File: src/rtl/sprite_overlay_ctrl.sv
// 1-bpp bitmap overlay for the VGA path: offset placement, power-of-two scaling,
// frame-latched show/colour and optional frame-counted blink. 3-cycle pixel latency.
module sprite_overlay_ctrl #(
  parameter int unsigned IMG_W        = 256,
  parameter int unsigned IMG_H        = 256,
  parameter int unsigned ADDR_W       = 8,
  parameter int unsigned X0           = 0,
  parameter int unsigned Y0           = 0,
  parameter int unsigned SCALE_LOG2   = 0,
  parameter int unsigned BLINK_FRAMES = 30
) (
  input  logic              CLK,
  input  logic              RST,
  input  logic              Ready_Sig,
  input  logic [10:0]       Column_Addr_Sig,
  input  logic [10:0]       Row_Addr_Sig,
  input  logic              Show_Sig,
  input  logic [2:0]        Color_Sig,
  input  logic              Blink_En,
  input  logic [IMG_W-1:0]  Rom_Data,
  output logic [ADDR_W-1:0] Rom_Addr,
  output logic              Red_Sig,
  output logic              Green_Sig,
  output logic              Blue_Sig,
  output logic              Frame_Tick
);

  localparam int unsigned CMP_W = 16;
  localparam int unsigned COL_W = $clog2(IMG_W);
  localparam int unsigned CNT_W = (BLINK_FRAMES > 1) ? $clog2(BLINK_FRAMES) : 1;

  localparam logic [CMP_W-1:0] X_LO   = CMP_W'(X0);
  localparam logic [CMP_W-1:0] Y_LO   = CMP_W'(Y0);
  localparam logic [CMP_W-1:0] X_SPAN = CMP_W'(IMG_W << SCALE_LOG2);
  localparam logic [CMP_W-1:0] Y_SPAN = CMP_W'(IMG_H << SCALE_LOG2);
  localparam logic [CNT_W-1:0] CNT_LAST = CNT_W'(BLINK_FRAMES - 1);

  // Pipeline registers
  logic [ADDR_W-1:0] rom_addr_q, rom_addr_d;
  logic [COL_W-1:0]  col_s1_q, col_s1_d, col_s2_q, col_s2_d;
  logic              win_s1_q, win_s1_d, win_s2_q, win_s2_d;
  logic [2:0]        rgb_q, rgb_d;

  // Frame-level control registers
  logic [10:0]       prev_row_q, prev_row_d;
  logic              tick_q, tick_d;
  logic              show_q, show_d;
  logic [2:0]        color_q, color_d;
  logic [CNT_W-1:0]  cnt_q, cnt_d;
  logic              phase_q, phase_d;

  // Stage-0 window test and image coordinates
  logic [CMP_W-1:0]  col_off_c, row_off_c;
  logic              in_win_c;
  logic [ADDR_W-1:0] img_row_c;
  logic [COL_W-1:0]  img_col_c;
  logic [COL_W-1:0]  sel_idx_c;
  logic              pix_c;

  // Offsets wrap to large values left of / above the image, so one unsigned compare suffices
  always_comb begin
    col_off_c = CMP_W'(Column_Addr_Sig) - X_LO;
    row_off_c = CMP_W'(Row_Addr_Sig) - Y_LO;
    in_win_c  = Ready_Sig && (col_off_c < X_SPAN) && (row_off_c < Y_SPAN);
    img_row_c = '0;
    img_col_c = '0;
    if (in_win_c) begin
      img_row_c = ADDR_W'(row_off_c >> SCALE_LOG2);
      img_col_c = COL_W'(col_off_c >> SCALE_LOG2);
    end
  end

  // Pixel pipeline next-state; MSB of the ROM word is the leftmost pixel
  always_comb begin
    rom_addr_d = img_row_c;
    col_s1_d   = img_col_c;
    win_s1_d   = in_win_c;
    col_s2_d   = col_s1_q;
    win_s2_d   = win_s1_q;
    sel_idx_c  = COL_W'(IMG_W - 1) - col_s2_q;
    pix_c      = Rom_Data[sel_idx_c] & win_s2_q & show_q & phase_q;
    rgb_d      = pix_c ? color_q : 3'b000;
  end

  // Frame detection, frame-latched show/colour and blink counter
  always_comb begin
    prev_row_d = Row_Addr_Sig;
    tick_d     = (Row_Addr_Sig < prev_row_q);
    show_d     = show_q;
    color_d    = color_q;
    cnt_d      = cnt_q;
    phase_d    = phase_q;
    if (tick_q) begin
      show_d  = Show_Sig;
      color_d = Color_Sig;
    end
    if (!Blink_En || !show_q || (tick_q && !Show_Sig)) begin
      cnt_d   = '0;
      phase_d = 1'b1;
    end else if (tick_q) begin
      if (cnt_q == CNT_LAST) begin
        cnt_d   = '0;
        phase_d = ~phase_q;
      end else begin
        cnt_d = cnt_q + CNT_W'(1);
      end
    end
  end

  always_ff @(posedge CLK) begin
    if (RST) begin
      rom_addr_q <= '0;
      col_s1_q   <= '0;
      win_s1_q   <= 1'b0;
      col_s2_q   <= '0;
      win_s2_q   <= 1'b0;
      rgb_q      <= 3'b000;
      prev_row_q <= '0;
      tick_q     <= 1'b0;
      show_q     <= 1'b0;
      color_q    <= 3'b000;
      cnt_q      <= '0;
      phase_q    <= 1'b1;
    end else begin
      rom_addr_q <= rom_addr_d;
      col_s1_q   <= col_s1_d;
      win_s1_q   <= win_s1_d;
      col_s2_q   <= col_s2_d;
      win_s2_q   <= win_s2_d;
      rgb_q      <= rgb_d;
      prev_row_q <= prev_row_d;
      tick_q     <= tick_d;
      show_q     <= show_d;
      color_q    <= color_d;
      cnt_q      <= cnt_d;
      phase_q    <= phase_d;
    end
  end

  assign Rom_Addr   = rom_addr_q;
  assign Red_Sig    = rgb_q[2];
  assign Green_Sig  = rgb_q[1];
  assign Blue_Sig   = rgb_q[0];
  assign Frame_Tick = tick_q;

endmodule
File: config.mk
export PLATFORM = ihp-sg13g2
export DESIGN_NAME = sprite_overlay_ctrl
export DESIGN_NICKNAME = d
export VERILOG_FILES = /design/src/rtl/sprite_overlay_ctrl.sv
export SDC_FILE = /design/constraint.sdc
export NUM_CORES = 1
export LEC_CHECK = 0
export ABC_AREA = 1
export BUFFER_PORTS_ARGS = -buffer_cell sg13g2_buf_2
export CORE_UTILIZATION = 48
export DETAILED_ROUTE_END_ITERATION = 16
export HOLD_SLACK_MARGIN = 0.02
export PLACE_DENSITY = 0.84
export SYNTH_ARGS = -nofsm -noshare
export SYNTH_HDL_FRONTEND = slang
export SYNTH_SLANG_ARGS = --single-unit
File: constraint.sdc
create_clock -name CLK -period 2.4 [get_ports CLK]
set_clock_uncertainty 0.15 [all_clocks]
set_input_delay 0.36 -clock CLK [delete_from_list [all_inputs] [get_ports CLK]]
set_output_delay 0.36 -clock CLK [all_outputs]
set_load 0.005 [all_outputs]
File: ihp-sg13g2_excerpts/config.mk
# Excerpt of ihp-sg13g2/config.mk
# The design's config.mk overrides what is set with ?=.
export DONT_USE_CELLS += \
sg13g2_lgcp_1 \
sg13g2_sighold \
sg13g2_slgcp_1 \
sg13g2_dfrbp_2
export IO_PLACER_V ?= Metal2
export IO_PLACER_H ?= Metal3
export MIN_ROUTING_LAYER    ?= Metal2
export MAX_ROUTING_LAYER    ?= Metal5
File: ihp-sg13g2_excerpts/tech.lef
# Excerpt of ihp-sg13g2/lef/sg13g2_tech.lef
LAYER Metal1
  TYPE ROUTING ;
  DIRECTION HORIZONTAL ;
  PITCH 0.42 ;
  WIDTH 0.16 ;
END Metal1
LAYER Metal2
  TYPE ROUTING ;
  DIRECTION VERTICAL ;
  PITCH 0.48 ;
  WIDTH 0.20 ;
END Metal2
LAYER Metal3
  TYPE ROUTING ;
  DIRECTION HORIZONTAL ;
  PITCH 0.42 ;
  WIDTH 0.20 ;
END Metal3
LAYER Metal4
  TYPE ROUTING ;
  DIRECTION VERTICAL ;
  PITCH 0.48 ;
  WIDTH 0.20 ;
END Metal4
LAYER Metal5
  TYPE ROUTING ;
  DIRECTION HORIZONTAL ;
  PITCH 0.42 ;
  WIDTH 0.20 ;
END Metal5
# Excerpt of ihp-sg13g2/lef/sg13g2_stdcell.lef
SITE CoreSite
  CLASS CORE ;
  SIZE 0.48 BY 3.78 ;
END CoreSite
File: ihp-sg13g2_excerpts/setRC.tcl
# Excerpt of ihp-sg13g2/setRC.tcl
# kohm/um and pF/um, for estimates until the routed wires are extracted.
set_layer_rc -layer Metal2 -resistance 2.53519E-03 -capacitance 1.69121E-04
set_layer_rc -layer Metal3 -resistance 1.54329E-03 -capacitance 1.82832E-04
set_layer_rc -layer Metal4 -resistance 6.31424E-04 -capacitance 1.66454E-04
set_layer_rc -layer Metal5 -resistance 6.84051E-04 -capacitance 8.57431E-05
set_wire_rc -signal -resistance 2.07259E-03 -capacitance 1.73072E-04
set_wire_rc -clock -resistance 2.48603E-03 -capacitance 1.44812E-04
File: ihp-sg13g2_excerpts/cells.lib
/* Parts of the Liberty data used for synthesis and timing (excerpt, values as in the source). It
   holds, for a selection of cell families, the type with the most instances after synthesis of the
   first run. Some cells of the worst setup path after synthesis of the first run are included.
   Delay tables are given for some arcs of that path, cut to the rows and columns near its slews and
   loads. Everything else is left out. */
/* ihp-sg13g2/lib/sg13g2_stdcell_typ_1p20V_25C.lib */
library (sg13g2_stdcell_typ_1p20V_25C) {
  delay_model : table_lookup;
  capacitive_load_unit (1,pf);
  leakage_power_unit : "1pW";
  time_unit : "1ns";
  voltage_unit : "1V";
  nom_temperature : 25;
  nom_voltage : 1.2;
  operating_conditions (sg13g2_stdcell_typ_1p20V_25C) {
    process : 1;
    temperature : 25;
    voltage : 1.2;
  }
  lu_table_template (TIMING_DELAY_7x7ds1) {
    variable_1 : input_net_transition;
    variable_2 : total_output_net_capacitance;
  }
  cell (sg13g2_buf_16) {
    area : 45.36;
    pin (X) {
      direction : "output";
      function : "A";
      max_capacitance : 4.8;
      timing () {
        related_pin : "A";
        timing_sense : positive_unate;
        timing_type : combinational;
        cell_rise (TIMING_DELAY_7x7ds1) {
          index_1 ("0.0186, 0.0966");
          index_2 ("0.001, 0.3744");
          values ( \
            "0.0559696, 0.129942", \
            "0.09361, 0.168776" \
          );
        }
      }
    }
    pin (A) {
      direction : "input";
      capacitance : 0.0170499;
    }
  }
  cell (sg13g2_dfrbpq_1) {
    area : 48.9888;
    cell_leakage_power : 510.516;
    pin (Q) {
      direction : "output";
      function : "IQ";
      max_capacitance : 0.3;
      timing () {
        related_pin : "CLK";
        timing_sense : non_unate;
        timing_type : rising_edge;
        cell_rise (TIMING_DELAY_7x7ds1) {
          index_1 ("0.0186, 0.0966, 0.174");
          index_2 ("0.001, 0.0234, 0.039");
          values ( \
            "0.156312, 0.221556, 0.264872", \
            "0.193883, 0.259702, 0.303134", \
            "0.219552, 0.28525, 0.328671" \
          );
        }
      }
    }
    pin (CLK) {
      direction : "input";
      capacitance : 0.00276968;
    }
    pin (D) {
      direction : "input";
      capacitance : 0.00141962;
    }
    pin (RESET_B) {
      direction : "input";
      capacitance : 0.00508666;
    }
    ff (IQ,IQN) {
      clear : "RESET_B'";
      clocked_on : "CLK";
      next_state : "D";
    }
  }
  cell (sg13g2_inv_1) {
    area : 5.4432;
    cell_leakage_power : 63.0032;
    pin (Y) {
      direction : "output";
      function : "!(A)";
      max_capacitance : 0.3;
    }
    pin (A) {
      direction : "input";
      capacitance : 0.00286745;
    }
  }
  cell (sg13g2_nand2_2) {
    area : 10.8864;
    pin (Y) {
      direction : "output";
      function : "!(A*B)";
      max_capacitance : 0.6;
      timing () {
        related_pin : "A";
        timing_sense : negative_unate;
        timing_type : combinational;
        cell_fall (TIMING_DELAY_7x7ds1) {
          index_1 ("0.0186, 0.0966, 0.174");
          index_2 ("0.001, 0.0468");
          values ( \
            "0.027759, 0.128487", \
            "0.0486642, 0.169885", \
            "0.0604594, 0.205843" \
          );
        }
      }
    }
    pin (A) {
      direction : "input";
      capacitance : 0.00559162;
    }
    pin (B) {
      direction : "input";
      capacitance : 0.00571313;
    }
  }
  cell (sg13g2_nand3_1) {
    area : 9.072;
    cell_leakage_power : 87.1848;
    pin (Y) {
      direction : "output";
      function : "!(A*B*C)";
      max_capacitance : 0.3;
    }
    pin (A) {
      direction : "input";
      capacitance : 0.00287977;
    }
    pin (B) {
      direction : "input";
      capacitance : 0.00300949;
    }
    pin (C) {
      direction : "input";
      capacitance : 0.00297917;
    }
  }
  cell (sg13g2_nor2_1) {
    area : 7.2576;
    cell_leakage_power : 82.9235;
    pin (Y) {
      direction : "output";
      function : "!(A+B)";
      max_capacitance : 0.3;
      timing () {
        related_pin : "A";
        timing_sense : negative_unate;
        timing_type : combinational;
        cell_fall (TIMING_DELAY_7x7ds1) {
          index_1 ("0.0186, 0.0966");
          index_2 ("0.001, 0.0234");
          values ( \
            "0.025147, 0.0766595", \
            "0.0514367, 0.123247" \
          );
        }
      }
    }
    pin (A) {
      direction : "input";
      capacitance : 0.00304068;
    }
    pin (B) {
      direction : "input";
      capacitance : 0.00291906;
    }
  }
  cell (sg13g2_o21ai_1) {
    area : 9.072;
    cell_leakage_power : 126.64;
    pin (Y) {
      direction : "output";
      function : "!((A1+A2)*B1)";
      max_capacitance : 0.3;
    }
    pin (A1) {
      direction : "input";
      capacitance : 0.00337155;
    }
    pin (A2) {
      direction : "input";
      capacitance : 0.0033406;
    }
    pin (B1) {
      direction : "input";
      capacitance : 0.00320963;
    }
  }
}
# [Cells and area after synthesis of the first run, for the excerpt's cell types]
[synth_cell_usage] lib_cell="nand3_1" count=167 area_um2=1515.0
[synth_cell_usage] lib_cell="inv_1" count=82 area_um2=446.3
[synth_cell_usage] lib_cell="nor2_1" count=63 area_um2=457.2
[synth_cell_usage] lib_cell="dfrbpq_1" count=51 area_um2=2498.4
[synth_cell_usage] lib_cell="o21ai_1" count=49 area_um2=444.5
[synth_cell_usage] lib_cell="buf_16" count=6 area_um2=272.2
[synth_cell_usage] lib_cell="nand2_2" count=1 area_um2=10.9
[synth_cell_usage] lib_cell="types not in the excerpt (23)" count=372 area_um2=3779.2
[synth_cell_usage] lib_cell="all cells" count=791 area_um2=9423.8

# [Slew, load and delay along the worst setup path after synthesis of the first run]
# OpenSTA, ideal clock, no wires.
[synth_path_start] path_type="reg2reg" launch_clock_arrival_ns=0.0000
[synth_path_arcs] lib_cell="dfrbpq_1" pins="CLK -> Q" edge_in_out="rise -> rise" input_slew_ns=0.0000 output_load_pF=0.0173 arc_delay_ns=0.1948 out_arrival_ns=0.1948
[synth_path_arcs] lib_cell="buf_16" pins="A -> X" edge_in_out="rise -> rise" input_slew_ns=0.0798 output_load_pF=0.1003 arc_delay_ns=0.1054 out_arrival_ns=0.3003
[synth_path_arcs] lib_cell="buf_16" pins="A -> X" edge_in_out="rise -> rise" input_slew_ns=0.0409 output_load_pF=0.0873 arc_delay_ns=0.0839 out_arrival_ns=0.3842
[synth_path_arcs] lib_cell="buf_16" pins="A -> X" edge_in_out="rise -> rise" input_slew_ns=0.0363 output_load_pF=0.0301 arc_delay_ns=0.0703 out_arrival_ns=0.4545
[synth_path_arcs] lib_cell="nor2_1" pins="A -> Y" edge_in_out="rise -> fall" input_slew_ns=0.0223 output_load_pF=0.0058 arc_delay_ns=0.0375 out_arrival_ns=0.4920
[synth_path_arcs] lib_cell="nor3_2" pins="B -> Y" edge_in_out="fall -> rise" input_slew_ns=0.0292 output_load_pF=0.0022 arc_delay_ns=0.0736 out_arrival_ns=0.5657
[synth_path_arcs] lib_cell="nand3b_1" pins="A_N -> Y" edge_in_out="rise -> rise" input_slew_ns=0.0534 output_load_pF=0.0029 arc_delay_ns=0.0754 out_arrival_ns=0.6411
[synth_path_arcs] lib_cell="nand3_1" pins="A -> Y" edge_in_out="rise -> fall" input_slew_ns=0.0396 output_load_pF=0.0028 arc_delay_ns=0.0623 out_arrival_ns=0.7033
[synth_path_arcs] lib_cell="nand3_1" pins="A -> Y" edge_in_out="fall -> rise" input_slew_ns=0.0521 output_load_pF=0.0031 arc_delay_ns=0.0426 out_arrival_ns=0.7459
[synth_path_arcs] lib_cell="nand3_1" pins="B -> Y" edge_in_out="rise -> fall" input_slew_ns=0.0397 output_load_pF=0.0029 arc_delay_ns=0.0721 out_arrival_ns=0.8180
[synth_path_arcs] lib_cell="nand3_1" pins="B -> Y" edge_in_out="fall -> rise" input_slew_ns=0.0519 output_load_pF=0.0029 arc_delay_ns=0.0473 out_arrival_ns=0.8653
[synth_path_arcs] lib_cell="nand3_1" pins="A -> Y" edge_in_out="rise -> fall" input_slew_ns=0.0358 output_load_pF=0.0029 arc_delay_ns=0.0611 out_arrival_ns=0.9264
[synth_path_arcs] lib_cell="nand2_1" pins="B -> Y" edge_in_out="fall -> rise" input_slew_ns=0.0516 output_load_pF=0.0057 arc_delay_ns=0.0523 out_arrival_ns=0.9786
[synth_path_arcs] lib_cell="nand2_2" pins="A -> Y" edge_in_out="rise -> fall" input_slew_ns=0.0426 output_load_pF=0.0086 arc_delay_ns=0.0518 out_arrival_ns=1.0304
[synth_path_arcs] lib_cell="nor2b_1" pins="A -> Y" edge_in_out="fall -> rise" input_slew_ns=0.0419 output_load_pF=0.0014 arc_delay_ns=0.0447 out_arrival_ns=1.0751
[synth_capture] arrival_time_ns=1.0751 required_ns=2.1292 slack_ns=1.0541

==> results of run 1 <==
[state kept, by name, summed over array words and instances, names as in the netlist]
signal	count
Frame_Tick	1
Rom_Addr	8
cnt_q	5
col_s1_q	8
col_s2_q	8
color_q	3
phase_q	1
prev_row_q	11
rgb_q	3
show_q	1
win_s1_q	1
win_s2_q	1
[metal layers]
layer   wire, um  global-route usage [%]  up-vias
Metal5         0                       0        -
Metal1         -                       -     3327
Metal4      1161                  0.2801        0
Metal2     14160                   29.65     2713
Metal3     12660                   18.81      205
[kinds of logic after synthesis]
family                    share of synthesized area [%]
AOI/OAI and AO/OA                                 9.933
xor gates and xnor gates                         0.1540
buffers and inverters                             17.79
DFF                                               26.51
other                                           0.07701
and+or+nand+nor                                   45.53
[cell usage in the layout (no fill, tap or decap), types with 25 or more instances in the layout]
| master | instances |
|---|---|
| dfrbpq_1 | 51 |
| buf_1 | 83 |
| o21ai_1 | 49 |
| inv_1 | 87 |
| nor2b_1 | 25 |
| nand2_1 | 110 |
| nand2b_1 | 89 |
| a21oi_1 | 45 |
| nor2_1 | 63 |
| nand3b_1 | 26 |
| buf_2 | 300 |
| nand3_1 | 167 |
| tiehi | 51 |
[cell type report]
cell class / instances / area share (%)
clock buffer: 9 / 1.744
tie: 51 / 3.041
multi-input combinational: 595 / 43.06
clock inverter: 5 / 0.2236
sequential: 51 / 20.52
timing repair buffer: 383 / 27.31
inverter: 85 / 4.099
[power groups by stage]
stage | Clock [mW] | Combinational (mW) | Sequential [mW]
4_1_cts | 0.486 | 0.301 | 1.17
3_3_place_gp | 0 | 0.295 | 1.18
2_1_floorplan | 0 | 0.125 | 1.18
6_report | 0.480 | 0.305 | 1.17
3_5_place_dp | 0 | 0.299 | 1.18
5_1_grt | 0.520 | 0.333 | 1.17
[worst max path at each step]
stage	cells after the start	to	startpoint	slack, ps
floorplan	14	rgb_q[0]$_SDFF_PP0_	col_s2_q[2]$_SDFF_PP0_	1050
global placement	17	rgb_q[1]$_SDFF_PP0_	col_s2_q[2]$_SDFF_PP0_	450
detailed placement	17	rgb_q[0]$_SDFF_PP0_	col_s2_q[2]$_SDFF_PP0_	400
CTS	17	rgb_q[0]$_SDFF_PP0_	col_s2_q[2]$_SDFF_PP0_	380
global route	17	rgb_q[0]$_SDFF_PP0_	col_s2_q[2]$_SDFF_PP0_	130
finish	17	rgb_q[2]$_SDFF_PP0_	col_s2_q[2]$_SDFF_PP0_	380
[worst max-delay path, delay by kind of cell (launching register included)]
kind / cells / cell delay [ps]
buffers and inverters: 3 / 530
and+or+nand+nor: 14 / 890
DFF: 1 / 320
==> impl_metrics.csv, run 1 <==
group,metric,value,unit
cts,clk_latency,170,ps
floorplan,ios,298,
power,peakVddDrop,3.384,mV
floorplan,n_tap_cell,0,
logic_synthesis,syn_inst,791,
cts,hold_buffers,0,
logic_synthesis,synth_seq_cells,51,
sta,worst_hold_slack,106.9,ps
power,p_total,1.955,mW
cts,htree_levels,3,
critical_path,reg2reg_to,"rgb_q[2]$_SDFF_PP0_",
power,comb_power_share,15.6,%
logic_synthesis,synth.largest_area_cell,"dfrbpq_1",
sta,setup_viol,0,
cts,path_clk_slew,30,ps
worst_hold_path,hold_path_depth,1,
sta,hold_viol_final,0,
cts,clk_path_buf_depth,2,
worst_hold_path,hold_end,"col_s2_q[4]$_SDFF_PP0_",
power,p_sw,0.3183,mW
sta,drv_slew,0,
flow_run,max_cap_viol_count,0,
sta,fin_setup_tns,0,ps
logic_synthesis,yosysWarnings,1,
global_routing,overflow,0,
cells_and_area,drive_gt1_share,27.06,%
placement,post_dp_cell_area,11930,um^2
critical_path,cpMaxStageDelayCell,"dfrbpq_1",
detailed_routing,avgViaCountPerCell,5.297,
critical_path,cp_max_fo,7,
cells_and_area,post-route-util,64.04,%
logic_synthesis,yosysMostFrequentCell,"nand3_1",
critical_path,slowest_delay,320,ps
detailed_routing,first_iter_violations,437,
placement,place_congestion,0.5572,
cts,cts_tree,"done",
global_routing,grt_pass1_vias,6140,
critical_path,critPathLaunchType,"flip-flop",
cells_and_area,final_cell_area,12170,um^2
detailed_routing,dr.pass1.iters,5,
logic_synthesis,synth.top_cell.area_share,26.51,%
critical_path,reg2reg_from,"col_s2_q[2]$_SDFF_PP0_",
logic_synthesis,synth_flop_cell,"dfrbpq_1",
detailed_routing,routed_wl,27.99,mm
power,internal_power,1.637,mW
cells_and_area,stdcell_count,1179,
global_routing,grt_max_degree,9,
logic_synthesis,syn-cell-area,9424,um^2
cells_and_area,antenna_cells,0,
sta,layout_setup_ws,379.9,ps
placement,place_inst,1165,
cts,cts.sinks,51,
critical_path,critPathCaptureType,"flip-flop",
critical_path,ff2ff_path_depth,17,
power,pwr-share-clk,24.5,%
sta,relSlewSlack,90.82,%
critical_path,rrSetupSlack,380,ps
floorplan,rows,36,
logic_synthesis,synthTopCellsByCount,"167 x nand3_1, 110 x nand2_1, 89 x nand2b_1, 82 x inv_1, 63 x nor2_1",
cts,cts_made_buffers,9,
cts,cts_setup_buffers,0,
detailed_routing,drc,0,
sta,fin_crit_sh,84.17,%
sta,min_period,2020,ps
logic_synthesis,syn_area_per_cell,11.91,um^2
sta,worst_slew_pin_slew,230.1,ps
logic_synthesis,synthTopCellsByArea,"dfrbpq_1 27%, nand3_1 16%, nand2b_1 8.6%",
global_routing,grt_usage,11.88,%
power,powerDensity,160.6,nW/um^2
cells_and_area,num-fill-cells,1146,
placement,hpwlAfterDp,24.48,mm
power,switching_share,16.28,%
detailed_routing,vias,6245,
cts,postCtsResizedCells,0,
floorplan,initial_utilization,49.58,%
worst_hold_path,hold_start,"col_s1_q[4]$_SDFF_PP0_",
global_routing,grt_pass1_wl,41.51,mm
placement,port-buffer-count,297,
detailed_routing,routedWlPerCell,23.74,um
worst_hold_path,hp-class,"reg2reg",
critical_path,cp.required,2300,ps
critical_path,arrival,1920,ps
cells_and_area,area_growth,29.17,%
floorplan,core_area,19010,um^2
critical_path,crit_chain,"buf_1 -> buf_1 -> buf_1 -> nand2_1 -> nand3_1 -> nand2_1 -> nor2_1 -> nor2_1 -> nand2b_1 -> nand3_1 -> nand2_1 -> nand2_1 -> nand3_1 -> nand3_1 -> nand2_1 -> nand2_2 -> nor2b_1",
logic_synthesis,synth-seq-area-share,26.51,%
cts,clk_root_buffer_cell,"buf_8",
sta,rsz0062_at_grt,"no",
placement,pre_cts_ws,403.1,ps
critical_path,critPathKind,"reg2reg",
sta,fmax,0.4950,GHz
cells_and_area,final_nets,1462,
detailed_routing,final_antenna_net_count,0,
power,seqPwrFrac,59.9,%
floorplan,die_w,175.1,um
floorplan,dieArea,30670,um^2
cells_and_area,multi_input_area,5242,um^2
run_status,status,"complete, no violations",
critical_path,crit_path_frequent_cell,"nand2_1",
logic_synthesis,synthDistinctLibCells,30,
cells_and_area,seq_area,2498,um^2
power,power.leakage,472.5,nW
floorplan,fp.dieH,175.1,um
global_routing,antenna_found_initial,0,
sta,drv_fanout,0,
Power figures use the tool's default switching activity.
==> run 2, diff against run 1 <==
==> constraint.sdc (replaced) <==
create_clock -name CLK -period 1.86 [get_ports CLK]
set_clock_uncertainty 0.15 [all_clocks]
set_input_delay 0.279 -clock CLK [delete_from_list [all_inputs] [get_ports CLK]]
set_output_delay 0.279 -clock CLK [all_outputs]
set_load 0.005 [all_outputs]
==> run 2 against run 1 <==
Final cell count grew 0.85%. Worst hold slack about the same. Sequential cell count stayed put. Critical path depth shrank 1.
==> impl_metrics.csv, run 2 (synthesis results as in run 1) <==
group,metric,value,unit
run_status,status,"complete, no violations",
sta,setup_viol,0,
cts,cts_made_buffers,9,
critical_path,cp_max_fo,8,
cells_and_area,final_cell_mix,"312 x buf_2, 167 x nand3_1, 110 x nand2_1",
global_routing,grt_max_degree,9,
critical_path,arrival,1600,ps
sta,min_period,1704,ps
cts,clk_latency,170,ps
power,p_total,2.524,mW
critical_path,critPathLaunchType,"flip-flop",
global_routing,grt_pass1_vias,6345,
critical_path,crit_family,"simple AND/OR/NAND/NOR gates",
worst_hold_path,hp-class,"reg2reg",
sta,relSlewSlack,91.94,%
power,power.leakage,475.9,nW
cts,clk_root_buffer_cell,"buf_8",
cells_and_area,antenna_cells,0,
detailed_routing,highest_layer,"Metal4",
cts,path_clk_slew,30,ps
detailed_routing,final_antenna_net_count,0,
cells_and_area,num-fill-cells,1073,
detailed_routing,wl_metal2,14.36,mm
cells_and_area,final_common_cell,"buf_2",
global_routing,antenna_found_initial,0,
cts,htree_levels,3,
cts,clk_path_buf_depth,2,
cells_and_area,area_growth,31.23,%
sta,fin_crit_sh,91.60,%
cells_and_area,largest_register,"prev_row_q",
floorplan,initial_utilization,49.58,%
critical_path,cp.required,1760,ps
placement,place_congestion,0.5730,
detailed_routing,avgViaCountPerCell,5.348,
sta,worst_slew_pin_slew,202.0,ps
floorplan,ios,298,
detailed_routing,routed_wl,28.07,mm
cts,cts.sinks,51,
sta,drv_fanout,0,
sta,worst_hold_slack,107.3,ps
sta,rsz0062_at_grt,"no",
floorplan,rows,36,
global_routing,grt_pass1_wl,42.10,mm
critical_path,worst-path-buf-inv,5,
detailed_routing,routedWlPerCell,23.60,um
cells_and_area,final_nets,1472,
power,peakVddDrop,10.80,mV
placement,pre_cts_ws,69.42,ps
sta,fmax,0.5869,GHz
critical_path,crit_path_frequent_cell,"nand3_1",
global_routing,overflow,0,
sta,drv_slew,0,
floorplan,die_w,175.1,um
sta,fin_setup_tns,0,ps
detailed_routing,dr_wl_metal4,966,um
critical_path,critPathKind,"reg2reg",
critical_path,crit_chain,"buf_8 -> buf_8 -> buf_8 -> buf_8 -> buf_2 -> nand2b_1 -> nand3_1 -> nand3_1 -> nand3_1 -> nand3_1 -> nand3_1 -> nand3_1 -> nand3_1 -> nand2_1 -> nand2_2 -> nor2b_1",
sta,layout_setup_ws,156.2,ps
floorplan,core_area,19010,um^2
floorplan,fp.dieH,175.1,um
cells_and_area,drive_gt1_share,28.60,%
detailed_routing,vias,6359,
detailed_routing,drc,0,
critical_path,slowest_delay,210,ps
sta,hold_viol_final,0,
floorplan,dieArea,30670,um^2
global_routing,grt_usage,12.00,%
detailed_routing,wl_metal3,12.74,mm
flow_run,max_cap_viol_count,0,
critical_path,cpMaxStageDelayCell,"dfrbpq_2",
cells_and_area,largest_reg_flops,11,
cts,cts_tree,"done",
detailed_routing,dr.pass1.iters,7,
detailed_routing,first_iter_violations,345,
floorplan,n_tap_cell,0,
critical_path,critPathCaptureType,"flip-flop",
power,powerDensity,204.1,nW/um^2
placement,port-buffer-count,297,
placement,hpwlAfterDp,24.70,mm
-- run 2: metrics by stage --
| step | instances | instance area, um^2 | util, % |
|---|---|---|---|
| 3_3_place_gp | 1175 | 12110 | 63.70 |
| 3_5_place_dp | 1175 | 12110 | 63.70 |
| 6_report | 1189 | 12370 | 65.06 |
| 2_1_floorplan | 841 | 9787 | - |
| 4_1_cts | 1189 | 12350 | 64.96 |
| 5_1_grt | 1189 | 12370 | 65.06 |
-- run 2: final cells by class --
class	count	area [um^2]	share of cell area [%]
multi-input combinational	595	5242	42.39
timing repair buffer	393	3514	28.42
sequential	51	2502	20.23
inverter	85	499.0	4.035
tie	51	370.1	2.993
clock buffer	9	212.3	1.717
clock inverter	5	27.22	0.2201
-- run 2: final timing paths --
check	slack (ps)	depth (start not counted)	to	start
worst max register to register	160	16	rgb_q[1]$_SDFF_PP0_	col_s2_q[2]$_SDFF_PP0_
worst min-delay path	110	1	col_s2_q[1]$_SDFF_PP0_	col_s1_q[1]$_SDFF_PP0_
worst min register to register	110	1	col_s2_q[1]$_SDFF_PP0_	col_s1_q[1]$_SDFF_PP0_
worst max-delay path	160	16	rgb_q[1]$_SDFF_PP0_	col_s2_q[2]$_SDFF_PP0_
-- run 2: report_power, final --
| part | switching, mW | internal (mW) | total [mW] |
|---|---|---|---|
| Clock | 0.253 | 0.364 | 0.617 |
| Sequential | 0.00663 | 1.50 | 1.51 |
| Combinational | 0.151 | 0.245 | 0.396 |
-- run 2: per-layer routing --
| layer | vias up | global-route usage [%] |
|---|---|---|
| Metal4 | 0 | 0.1327 |
| Metal1 | 3352 | - |
| Metal5 | - | 0 |
| Metal2 | 2820 | 30.10 |
| Metal3 | 187 | 19.00 |
-- run 2: repair_timing --
item,4_1_cts,5_1_grt
hold buffers,0,0
setup buffers,0,0
resized for setup,0,9
endpoints found under the setup margin,0,3
==> run 3, diff against run 2 <==
--- a/config.mk
+++ b/config.mk
@@ -7,6 +7,7 @@
 export LEC_CHECK = 0
 export ABC_AREA = 1
 export BUFFER_PORTS_ARGS = -buffer_cell sg13g2_buf_2
+export CORE_ASPECT_RATIO = 0.9
 export CORE_UTILIZATION = 48
 export DETAILED_ROUTE_END_ITERATION = 16
 export HOLD_SLACK_MARGIN = 0.02
==> run 3 against run 2 <==
Power grew 0.14%. Register-to-register slack hardly changed. Critical path depth down 1. Critical path type unchanged.
==> impl_metrics.csv, run 3 (synthesis results as in run 1) <==
group,metric,value,unit
placement,port-buffer-count,297,
cts,hold_buffers,0,
critical_path,crit_path_frequent_cell,"nand3_1",
cts,path_clk_slew,30,ps
cells_and_area,final_nets,1466,
critical_path,crit_chain,"buf_8 -> inv_16 -> buf_2 -> buf_1 -> nand2b_1 -> nand3_1 -> nand3_1 -> nand3_1 -> nand3_1 -> nand3_1 -> nand3_1 -> nand3_1 -> nand2_1 -> nand2_2 -> nor2b_1",
sta,min_period,1701,ps
sta,fmax,0.5880,GHz
sta,fin_crit_sh,91.44,%
floorplan,ios,298,
detailed_routing,highest_layer,"Metal5",
detailed_routing,first_iter_violations,496,
cts,cts_made_buffers,9,
cells_and_area,final_cell_area,12370,um^2
run_status,status,"complete, no violations",
critical_path,critPathKind,"reg2reg",
placement,place_congestion,0.5448,
sta,relSlewSlack,92.01,%
detailed_routing,routedWlPerCell,24.09,um
detailed_routing,routed_wl,28.50,mm
cells_and_area,multi_input_area,5242,um^2
detailed_routing,drc,0,
cells_and_area,largest_register,"prev_row_q",
floorplan,core_area,18940,um^2
sta,hold_viol_final,0,
cells_and_area,drive_gt1_share,29.50,%
cts,clk_latency,170,ps
sta,setup_viol,0,
detailed_routing,vias,6297,
critical_path,critPathLaunchType,"flip-flop",
floorplan,fp.dieH,167.9,um
floorplan,rows,34,
floorplan,die_w,182.7,um
cells_and_area,antenna_cells,0,
placement,place_inst,1169,
floorplan,dieArea,30680,um^2
worst_hold_path,hp-class,"in2reg",
worst_hold_path,hold_path_depth,2,
critical_path,critPathCaptureType,"flip-flop",
cells_and_area,post-route-util,65.33,%
detailed_routing,wl_metal3,12.80,mm
critical_path,arrival,1600,ps
power,powerDensity,204.3,nW/um^2
global_routing,grt_pass1_wl,42.96,mm
sta,rsz0062_at_grt,"no",
sta,drv_slew,0,
cts,cts.sinks,51,
global_routing,grt_pass1_vias,6343,
power,peakVddDrop,3.662,mV
global_routing,grt_max_degree,9,
sta,worst_slew_pin_slew,200.5,ps
cts,clk_path_buf_depth,2,
cells_and_area,area_growth,31.29,%
cells_and_area,largest_reg_flops,11,
cts,htree_levels,3,
placement,hpwlAfterDp,25.25,mm
detailed_routing,dr_wl_metal4,1.119,mm
floorplan,n_tap_cell,0,
global_routing,overflow,0,
critical_path,rrSetupSlack,160,ps
critical_path,cpMaxStageDelayCell,"dfrbpq_1",
sta,fin_setup_tns,0,ps
global_routing,antenna_found_initial,0,
cells_and_area,final_common_cell,"buf_2",
power,power.leakage,468.1,nW
critical_path,cp.required,1760,ps
critical_path,cp_max_fo,8,
detailed_routing,wl_metal2,14.31,mm
flow_run,max_cap_viol_count,0,
cells_and_area,seq_area,2500,um^2
detailed_routing,final_antenna_net_count,0,
detailed_routing,dr.pass1.iters,4,
sta,drv_fanout,0,
floorplan,initial_utilization,49.76,%
detailed_routing,avgViaCountPerCell,5.323,
cts,cts_tree,"done",
critical_path,slowest_delay,200,ps
global_routing,grt_usage,12.15,%
cells_and_area,final_cell_mix,"321 x buf_2, 167 x nand3_1, 110 x nand2_1",
placement,post_dp_cell_area,12110,um^2
cts,clk_root_buffer_cell,"buf_8",
cells_and_area,num-fill-cells,1101,
cts,cts_setup_buffers,0,
critical_path,ff2ff_path_depth,15,
cells_and_area,stdcell_count,1183,
run 3: changes by cell type in the layout (fill, tap and decap cells not counted), sizes merged:
cell,before,now
buf,402,396
run 3: routing by layer:
layer   vias up  GRT usage, %
Metal1     3332             -
Metal2     2756         29.58
Metal3      195         19.44
Metal4       14        0.2923
Metal5        -        0.3327
run 3: area by class of cell:
type                       count  area share (%)
clock inverter                 5          0.2200
tie                           51           2.992
multi-input combinational    595           42.37
timing repair buffer         387           28.46
sequential                    51           20.21
clock buffer                   9           1.716
inverter                      85           4.033
run 3: report_power, final:
part	switching (mW)	total, mW	internal (mW)
Clock	0.254	0.618	0.364
Sequential	0.00636	1.51	1.50
Combinational	0.154	0.399	0.245
Total	0.414	2.53	2.11
run 3: timing repair:
action                     CTS  global route
resized for setup            0            10
setup endpoints to repair    0             3
hold endpoints to repair     0             0
run 3: path summary, 6_finish.rpt:
check,from,endpoint
max,col_s2_q[2]$_SDFF_PP0_,rgb_q[1]$_SDFF_PP0_
min,Column_Addr_Sig[0],col_s1_q[0]$_SDFF_PP0_
max reg2reg,col_s2_q[2]$_SDFF_PP0_,rgb_q[1]$_SDFF_PP0_
min reg2reg,win_s1_q$_SDFF_PP0_,win_s2_q$_SDFF_PP0_
run 3: worst max-delay path, delay by kind of cell (launching register included):
family	cells	cell delay, ps
buffers and inverters	4	420
flip-flops	1	200
AND/OR/NAND/NOR	11	810
run 3: per-stage QoR:
stage	setup slack, ps	hold slack (ps)	total power [mW]
2_1_floorplan	514.1	96.36	1.683
5_1_grt	3.981	90.61	2.629
3_3_place_gp	139.6	97.06	1.909
3_5_place_dp	115.5	106.2	1.915
4_1_cts	99.79	92.82	2.542
6_report	159.3	106.3	2.527
